File: src/rtl/fault_recovery_ctrl.sv
// rtl/fault_recovery_ctrl.sv - power-stage trip/cooldown/soft-start responder to fault-detector flags
module fault_recovery_ctrl #(
   parameter int COOL_CYCLES   = 1000,
   parameter int RAMP_DIV      = 4,
   parameter int RAMP_STEP     = 8,
   parameter int DERATE_DUTY   = 128,
   parameter int MAX_RETRY     = 3,
   parameter int RST_PULSE     = 2,
   parameter int STABLE_CYCLES = 4096
) (
   input  logic       clk,
   input  logic       rst,
   input  logic       enable,
   input  logic       clear_req,
   input  logic       warning,
   input  logic       fault,
   input  logic       shutdown,
   output logic       pwr_en,
   output logic [7:0] duty_limit,
   output logic       det_rstn,
   output logic [2:0] retry_cnt,
   output logic       lockout,
   output logic [2:0] state
);

   typedef enum logic [2:0] {
      S_OFF       = 3'd0,
      S_SOFTSTART = 3'd1,
      S_RUN       = 3'd2,
      S_DERATE    = 3'd3,
      S_TRIP      = 3'd4,
      S_COOLDOWN  = 3'd5,
      S_LOCKOUT   = 3'd6
   } state_t;

   localparam logic [15:0] COOL_LAST   = 16'(COOL_CYCLES - 1);
   localparam logic [15:0] RAMP_LAST   = 16'(RAMP_DIV - 1);
   localparam logic [15:0] PULSE_LAST  = 16'(RST_PULSE - 1);
   localparam logic [15:0] STABLE_LAST = 16'(STABLE_CYCLES - 1);
   localparam logic [7:0]  DERATE_CAP  = 8'(DERATE_DUTY);
   localparam logic [2:0]  RETRY_MAX   = 3'(MAX_RETRY);
   localparam logic [8:0]  STEP9       = 9'(RAMP_STEP);

   state_t      state_q, state_d;
   logic        pwr_q, pwr_d;
   logic [7:0]  duty_q, duty_d;
   logic        rstn_q, rstn_d;
   logic [2:0]  retry_q, retry_d;
   logic        lock_q, lock_d;
   logic [15:0] ramp_q, ramp_d;
   logic [15:0] pulse_q, pulse_d;
   logic [15:0] cool_q, cool_d;
   logic [15:0] stable_q, stable_d;
   logic [8:0]  ramp_sum;
   logic        trip_req;

   assign trip_req = fault | shutdown;
   assign ramp_sum = {1'b0, duty_q} + STEP9;

   always_comb begin
      state_d  = state_q;
      duty_d   = duty_q;
      retry_d  = retry_q;
      ramp_d   = ramp_q;
      pulse_d  = pulse_q;
      cool_d   = cool_q;
      stable_d = '0;
      case (state_q)
         S_OFF: begin
            if (enable) begin
               state_d = S_SOFTSTART;
               ramp_d  = '0;
            end
         end
         S_SOFTSTART: begin
            if (trip_req) begin
               state_d = S_TRIP;
            end else if (!enable) begin
               state_d = S_OFF;
            end else if (duty_q == 8'hFF) begin
               state_d = S_RUN;
            end else if (!warning) begin
               if (ramp_q == RAMP_LAST) begin
                  ramp_d = '0;
                  duty_d = ramp_sum[8] ? 8'hFF : ramp_sum[7:0];
               end else begin
                  ramp_d = ramp_q + 16'd1;
               end
            end
         end
         S_RUN: begin
            if (trip_req) begin
               state_d = S_TRIP;
            end else if (!enable) begin
               state_d = S_OFF;
            end else if (warning) begin
               state_d = S_DERATE;
               duty_d  = (duty_q < DERATE_CAP) ? duty_q : DERATE_CAP;
            end else if (stable_q == STABLE_LAST) begin
               retry_d = '0;
            end else begin
               stable_d = stable_q + 16'd1;
            end
         end
         S_DERATE: begin
            if (trip_req) begin
               state_d = S_TRIP;
            end else if (!enable) begin
               state_d = S_OFF;
            end else if (!warning) begin
               state_d = S_SOFTSTART;
               ramp_d  = '0;
            end
         end
         S_TRIP: begin
            if (pulse_q == PULSE_LAST) begin
               if (retry_q >= RETRY_MAX) begin
                  state_d = S_LOCKOUT;
               end else begin
                  state_d = S_COOLDOWN;
                  cool_d  = '0;
               end
            end else begin
               pulse_d = pulse_q + 16'd1;
            end
         end
         S_COOLDOWN: begin
            if (cool_q == COOL_LAST) begin
               if (trip_req) begin
                  state_d = S_TRIP;
               end else if (enable) begin
                  state_d = S_SOFTSTART;
                  ramp_d  = '0;
               end else begin
                  state_d = S_OFF;
               end
            end else begin
               cool_d = cool_q + 16'd1;
            end
         end
         S_LOCKOUT: begin
            if (clear_req) begin
               state_d = S_OFF;
               retry_d = '0;
            end
         end
         default: state_d = S_OFF;
      endcase

      // Every way into TRIP counts as a retry, including a re-trip straight out of cooldown.
      if (state_d == S_TRIP && state_q != S_TRIP) begin
         retry_d = (retry_q == 3'd7) ? 3'd7 : retry_q + 3'd1;
         pulse_d = '0;
      end

      pwr_d  = (state_d == S_SOFTSTART) || (state_d == S_RUN) || (state_d == S_DERATE);
      rstn_d = (state_d != S_TRIP);
      lock_d = (state_d == S_LOCKOUT);
      if (state_d == S_RUN) begin
         duty_d = 8'hFF;
      end else if (!pwr_d) begin
         duty_d = 8'h00;
      end
   end

   always_ff @(posedge clk) begin
      if (rst) begin
         state_q  <= S_OFF;
         pwr_q    <= 1'b0;
         duty_q   <= '0;
         rstn_q   <= 1'b1;
         retry_q  <= '0;
         lock_q   <= 1'b0;
         ramp_q   <= '0;
         pulse_q  <= '0;
         cool_q   <= '0;
         stable_q <= '0;
      end else begin
         state_q  <= state_d;
         pwr_q    <= pwr_d;
         duty_q   <= duty_d;
         rstn_q   <= rstn_d;
         retry_q  <= retry_d;
         lock_q   <= lock_d;
         ramp_q   <= ramp_d;
         pulse_q  <= pulse_d;
         cool_q   <= cool_d;
         stable_q <= stable_d;
      end
   end

   assign pwr_en     = pwr_q;
   assign duty_limit = duty_q;
   assign det_rstn   = rstn_q;
   assign retry_cnt  = retry_q;
   assign lockout    = lock_q;
   assign state      = state_q;

endmodule
File: config.mk
export PLATFORM = ihp-sg13g2
export DESIGN_NAME = fault_recovery_ctrl
export DESIGN_NICKNAME = d
export VERILOG_FILES = /design/src/rtl/fault_recovery_ctrl.sv
export SDC_FILE = /design/constraint.sdc
export NUM_CORES = 1
export LEC_CHECK = 0
export ABC_AREA = 0
export BUFFER_PORTS_ARGS = -buffer_cell sg13g2_buf_2
export CORE_MARGIN = 20
export CORE_UTILIZATION = 25
export DETAILED_ROUTE_END_ITERATION = 16
export SLEW_MARGIN = 30
export SYNTH_ARGS = -nofsm -noshare
export SYNTH_HDL_FRONTEND = slang
export SYNTH_SLANG_ARGS = --single-unit
File: constraint.sdc
create_clock -name clk -period 3.2 [get_ports clk]
set_input_delay 0.48 -clock clk [delete_from_list [all_inputs] [get_ports clk]]
set_output_delay 0.48 -clock clk [all_outputs]
set_load 0.01 [all_outputs]
Word level (Yosys, flattened, before mapping)

Cells that the tools add are included.

Add/sub/neg operators: 6
Magnitude comparators: 2
Equality and inequality tests: 46
Muxes and demuxes: 54
Bitwise gates (word level): 4
Reduce and logical (&&, ||, !) cells: 14

Operators with widths:

| operator                                               | count |
|---|---|
| 2-to-1 mux 16 bit                                      | 14 |
| 2-to-1 mux 8 bit                                       | 12 |
| adder 16 x 1 -> 16 bit (second input constant)         | 4 |
| case mux 16 bit (4 select lines)                       | 1 |
| 2-to-1 mux 3 bit                                       | 21 |
| inequality test 4 bit (second input constant)          | 9 |
| case mux 16 bit (2 select lines)                       | 1 |
| inequality test 2 bit (second input constant)          | 12 |
| inequality test 3 bit (second input constant)          | 7 |
| case mux 3 bit (7 select lines)                        | 1 |
| AND reduction 10 bit                                   | 2 |
| equality test 3 bit (second input constant)            | 6 |
| equality test 16 x 1 -> 1 bit (second input constant)  | 1 |
| equality test 16 x 10 -> 1 bit (second input constant) | 1 |
| equality test 16 x 12 -> 1 bit (second input constant) | 1 |
| equality test 16 x 2 -> 1 bit (second input constant)  | 1 |
| case mux 8 bit (2 select lines)                        | 1 |
| equality test 3 x 2 -> 1 bit (second input constant)   | 4 |
| adder 8 x 4 -> 9 bit (second input constant)           | 1 |
| equality test 8 bit (second input constant)            | 1 |
| less-than comparator 8 bit (second input constant)     | 1 |
| equality test 3 x 1 -> 1 bit (second input constant)   | 2 |
| case mux 3 bit (2 select lines)                        | 1 |
| AND reduction 6 bit                                    | 1 |
| 17 further kinds                                       | 20 |

Register bits after elaboration: 81
Input bits: 7
Output and inout port bits: 17
Word-level logic and storage cells: 136

Logic depth before layout (Yosys ltp)

Word-level depth: 10
Mapped depth: 12
Mapped depth without buffers: 7

Worst setup path before layout

Ideal clock, no wire load.

Kind: input -> register
Start: in fault
End: reg ramp_q[13]
Setup time: 122 ps
Arrival: 1,572 ps
Data required time: 3,078 ps
Path slack: 1,507 ps
Stages on the path: 10
Path buffers: 3
Cell sequence: or2_1 > buf_1 > nor4_2 > nand3_1 > a221oi_1 > buf_2 > buf_2 > nand3_1 > xor2_1 > nor2_1

Word-level cells in the longest chain between the ends: 3
Elaborated cells on any way between the ends: 5
Classes of those cells: 3 x eq/ne; 1 x bitwise; 1 x reduce/logical

RTL lines:

| element                          | RTL line | source |
|---|---|---|
| from (decl)                      | 16       | `input logic fault,` |
| bitwise OR 1 bit *               | 57       | `assign trip_req = fault \| shutdown;` |
| inequality test 2 bit (no line)  | --       |  |
| AND reduction 10 bit (no line) * | --       |  |
| to (signal assigned)             | 185      | `ramp_q <= ramp_d;` |
| to (decl)                        | 50       | `logic [15:0] ramp_q, ramp_d;` |

Every way passes the cells marked *; elsewhere a longest branch is shown, timed or not.
A chain may end at the register's enable or synchronous reset.

Worst setup path in the final report

Start: reg duty_q[3] (netlist: duty_limit[3])
End: reg pulse_q[15]

Word-level cells in the longest chain between the ends: 8

RTL lines:

| element                         | RTL line | source |
|---|---|---|
| from (decl)                     | 46       | `logic [7:0] duty_q, duty_d;` |
| from (signal assigned)          | 181      | `duty_q <= duty_d;` |
| equality test 8 bit             | 80       | `end else if (duty_q == 8'hFF) begin` |
| 2-to-1 mux 3 bit                | 80       |  |
| 2-to-1 mux 3 bit                | 78       | `end else if (!enable) begin` |
| 2-to-1 mux 3 bit                | 76       | `if (trip_req) begin` |
| case mux 3 bit (7 select lines) | 68       | `case (state_q)` |
| equality test 3 bit             | 151      | `if (state_d == S_TRIP && state_q != S_TRIP) begin` |
| logical AND 1 bit               | 151      |  |
| OR reduction 2 bit (no line)    | --       |  |
| to (signal assigned)            | 186      | `pulse_q <= pulse_d;` |
| to (decl)                       | 51       | `logic [15:0] pulse_q, pulse_d;` |

No other way between the ends.

==> run summary <==
final worst-path cycle share -> 60.7%
Starting Density -> 25.8%
Setup CP Type -> flip-flop to flip-flop
Tmin final -> 1.94 ns
area grow syn2layout -> 15.4%
CTS buffer count -> 17
clk sinks -> 79
skew final -> 0.00419 ns
gr usage total -> 3.71%
Worst Setup End Kind -> flip-flop
input/output buffers -> 23
Die X -> 219 microns
failing checks -> fanout limit
clk buf depth -> 2
Clock transition at path regs -> 0.03 ns
post-CTS setup buffer count -> 0
hold path startpoint -> stable_q[0]
Yosys warning count -> 1
worst hold path class -> flip-flop to flip-flop
max-fanout violation count -> 1
CP max FO -> 8
worst ir drop on vdd -> 4330 uV
die height -> 219 microns
Root Buffer -> buf_8
setup violators final -> 0
Core Footprint -> 31,000 sq um
post-route cell area -> 9210 sq um
Synth cell types -> 33
drc violations -> 0
f_max -> 515 MHz
vias per cell -> 5.65
Syn Area/Cell -> 16.1 sq um
Hold EP -> stable_q[0]
CTS tree -> built
TAP cells -> 0
Post-Route WL -> 12,500 microns
run status -> finished, violations left
post-cts hold buffer count -> 0
synthesized netlist cell count -> 495
vias in the first global route -> 3,310
setup tns final -> 0 ns
Startpoint Class -> flip-flop
initial DRC count -> 109
first-pass GRT wire length -> 20,400 microns
H-tree Lvls -> 4
drt pass-1 iters -> 4
area post-placement -> 8450 sq um
Clk Latency, worst-skew pair -> 0.30 ns
Final Util -> 29.7%
worst reg2reg startpoint -> duty_limit[3]
worst slew pin tran -> 0.382 ns
Die ar. -> 47,800 sq um
post-CTS sizing -> 0
DR WL/cell -> 21.1 microns
worst hold path depth -> 1
layout cell share with drive strength beyond 1 -> 8.14%
headroom to the max-slew limit -> 84.8%
Critical Path RT -> 3.37 ns
R2R depth -> 8
final hold viol count -> 0
FF+latch count, synth -> 79
pwr/cell area -> 274 nW/um^2
Seq/Total Area, Yosys -> 48.5%
Leak Pwr -> 1.40 uW
R2R setup slack -> 1.26 ns
via count -> 3,332
Ports -> 24
Final Max Slew Viols -> 0
initial antenna violation count -> 0
Final nets -> 598
RR Endpoint -> pulse_q[15]
Post-DP HPWL -> 9430 microns
crit path DAT -> 2.12 ns
antenna-violating nets left -> 0
Max Cap Viol -> 0
Syn Std Cell Area -> 7980 sq um
GRT Residual Overflow -> 0
RePlAce Congestion -> 0.483
FP Rows -> 46
largest net degree at the start of global routing -> 17
unrepaired setup endpoints after global routing -> false
diodes inserted -> 0
sequential cells by signal (all words and copies together), names as in the netlist:
signal / count
ramp_q: 16
det_rstn: 1
duty_limit: 6
pulse_q: 16
pwr_en: 1
lockout: 1
cool_q: 16
state: 3
retry_cnt: 3
stable_q: 16
synthesized netlist by cell type:
library cell,number,area share [%]
a21oi_1,23,2.6
a221oi_1,6,1.1
a22oi_1,6,0.82
and2_1,15,1.7
and2_2,1,0.14
and3_1,7,1.1
and4_1,7,1.3
buf_1,17,1.5
buf_2,9,1.0
buf_4,2,0.36
buf_8,6,1.8
dfrbpq_1,79,48
inv_1,22,1.5
nand2_1,36,3.3
nand2_2,1,0.14
nand2b_1,8,0.91
nand3_1,21,2.4
nand3b_1,6,0.95
nand4_1,20,2.7
nor2_1,80,7.3
nor2_2,1,0.14
nor2b_1,7,0.80
nor2b_2,1,0.16
nor3_1,11,1.3
nor4_1,8,1.1
nor4_2,4,1.1
o21ai_1,21,2.4
or2_1,9,1.0
or3_1,2,0.32
or4_1,5,0.91
tiehi,1,0.091
xnor2_1,22,4.0
xor2_1,31,5.6
layout by cell type, fill, tap and decap left out:
cell type / instances
nand2_2: 1
or3_1: 2
xor2_1: 31
nand3_1: 21
a221oi_1: 6
inv_1: 23
dfrbpq_1: 79
and2_2: 1
or4_1: 5
nor2_2: 1
buf_16: 16
a21oi_1: 23
buf_1: 10
and3_1: 7
nand2b_1: 8
and4_1: 7
nand4_1: 20
nor2_1: 80
nor2b_2: 1
or2_1: 9
a22oi_1: 6
nor4_1: 8
xnor2_1: 22
o21ai_1: 21
nor4_2: 4
nor3_1: 11
and2_1: 15
nor2b_1: 7
nand2_1: 36
tiehi: 79
nand3b_1: 6
buf_8: 1
buf_2: 23
critical path: stages (launching register included):
cell and delay, ns:
dfrbpq_1 0.26, nand3_1 0.25, nor4_2 0.17, a221oi_1 0.15
nor4_2 0.28, nand3b_1 0.35, nand2_2 0.10, buf_1 0.18
nor2_1 0.07
cell families (layout without fill, tap and decap cells):
kind of cell	after synthesis	after routing	synth area share, %
AO/OA/AOI/OAI	56	56	6.91
XOR/XNOR	53	53	9.64
buffers and inverters	56	73	6.21
flip-flops	79	79	48.5
other	1	79	0.0909
AND/OR/NAND/NOR	250	250	28.7
through the flow:
step | instances | setup WS [ns] | total power (uW) | hold WS, ns
after floorplan | 573 | 1.51 | 1460 | 0.283
after global placement | 572 | 1.12 | 1470 | 0.307
after detailed placement | 572 | 1.08 | 1470 | 0.307
after CTS | 590 | 1.29 | 2550 | 0.315
after global routing | 590 | 1.11 | 2600 | 0.325
final | 590 | 1.26 | 2530 | 0.313
layer usage:
layer	global-route usage [%]	wire length, microns	vias up
Metal1	-	-	1841
Metal2	9.15	6910	1459
Metal3	6.03	5440	29
Metal4	0	105	3
Metal5	0	13	-
power by group:
| group | total, uW | internal, uW | switching (uW) |
|---|---|---|---|
| clock | 1060 | 748 | 314 |
| combinational | 99.7 | 32.2 | 67.5 |
| sequential | 1360 | 1350 | 10.9 |
worst max-delay path by stage:
stage               slack (ns)          end  cells past startpoint     startpoint
finish                    1.26  pulse_q[15]                      8  duty_limit[3]
global route              1.11   pulse_q[4]                      8  duty_limit[3]
CTS                       1.29  pulse_q[15]                      8  duty_limit[3]
detailed placement        1.08   ramp_q[11]                     10          fault
global placement          1.12   ramp_q[15]                     10          fault
floorplan                 1.51   ramp_q[13]                     10          fault
final cells by class:
cell class | instances | area, sq um
fillers | 2062 | 21800
flip-flops and latches | 79 | 3870
multi-input cells | 359 | 3610
clock buffers | 17 | 749
tie cells | 79 | 573
repair buffers | 33 | 281
inverters | 22 | 120
clock inverters | 1 | 5.44
No activity file was read; power rests on OpenSTA's default activity.
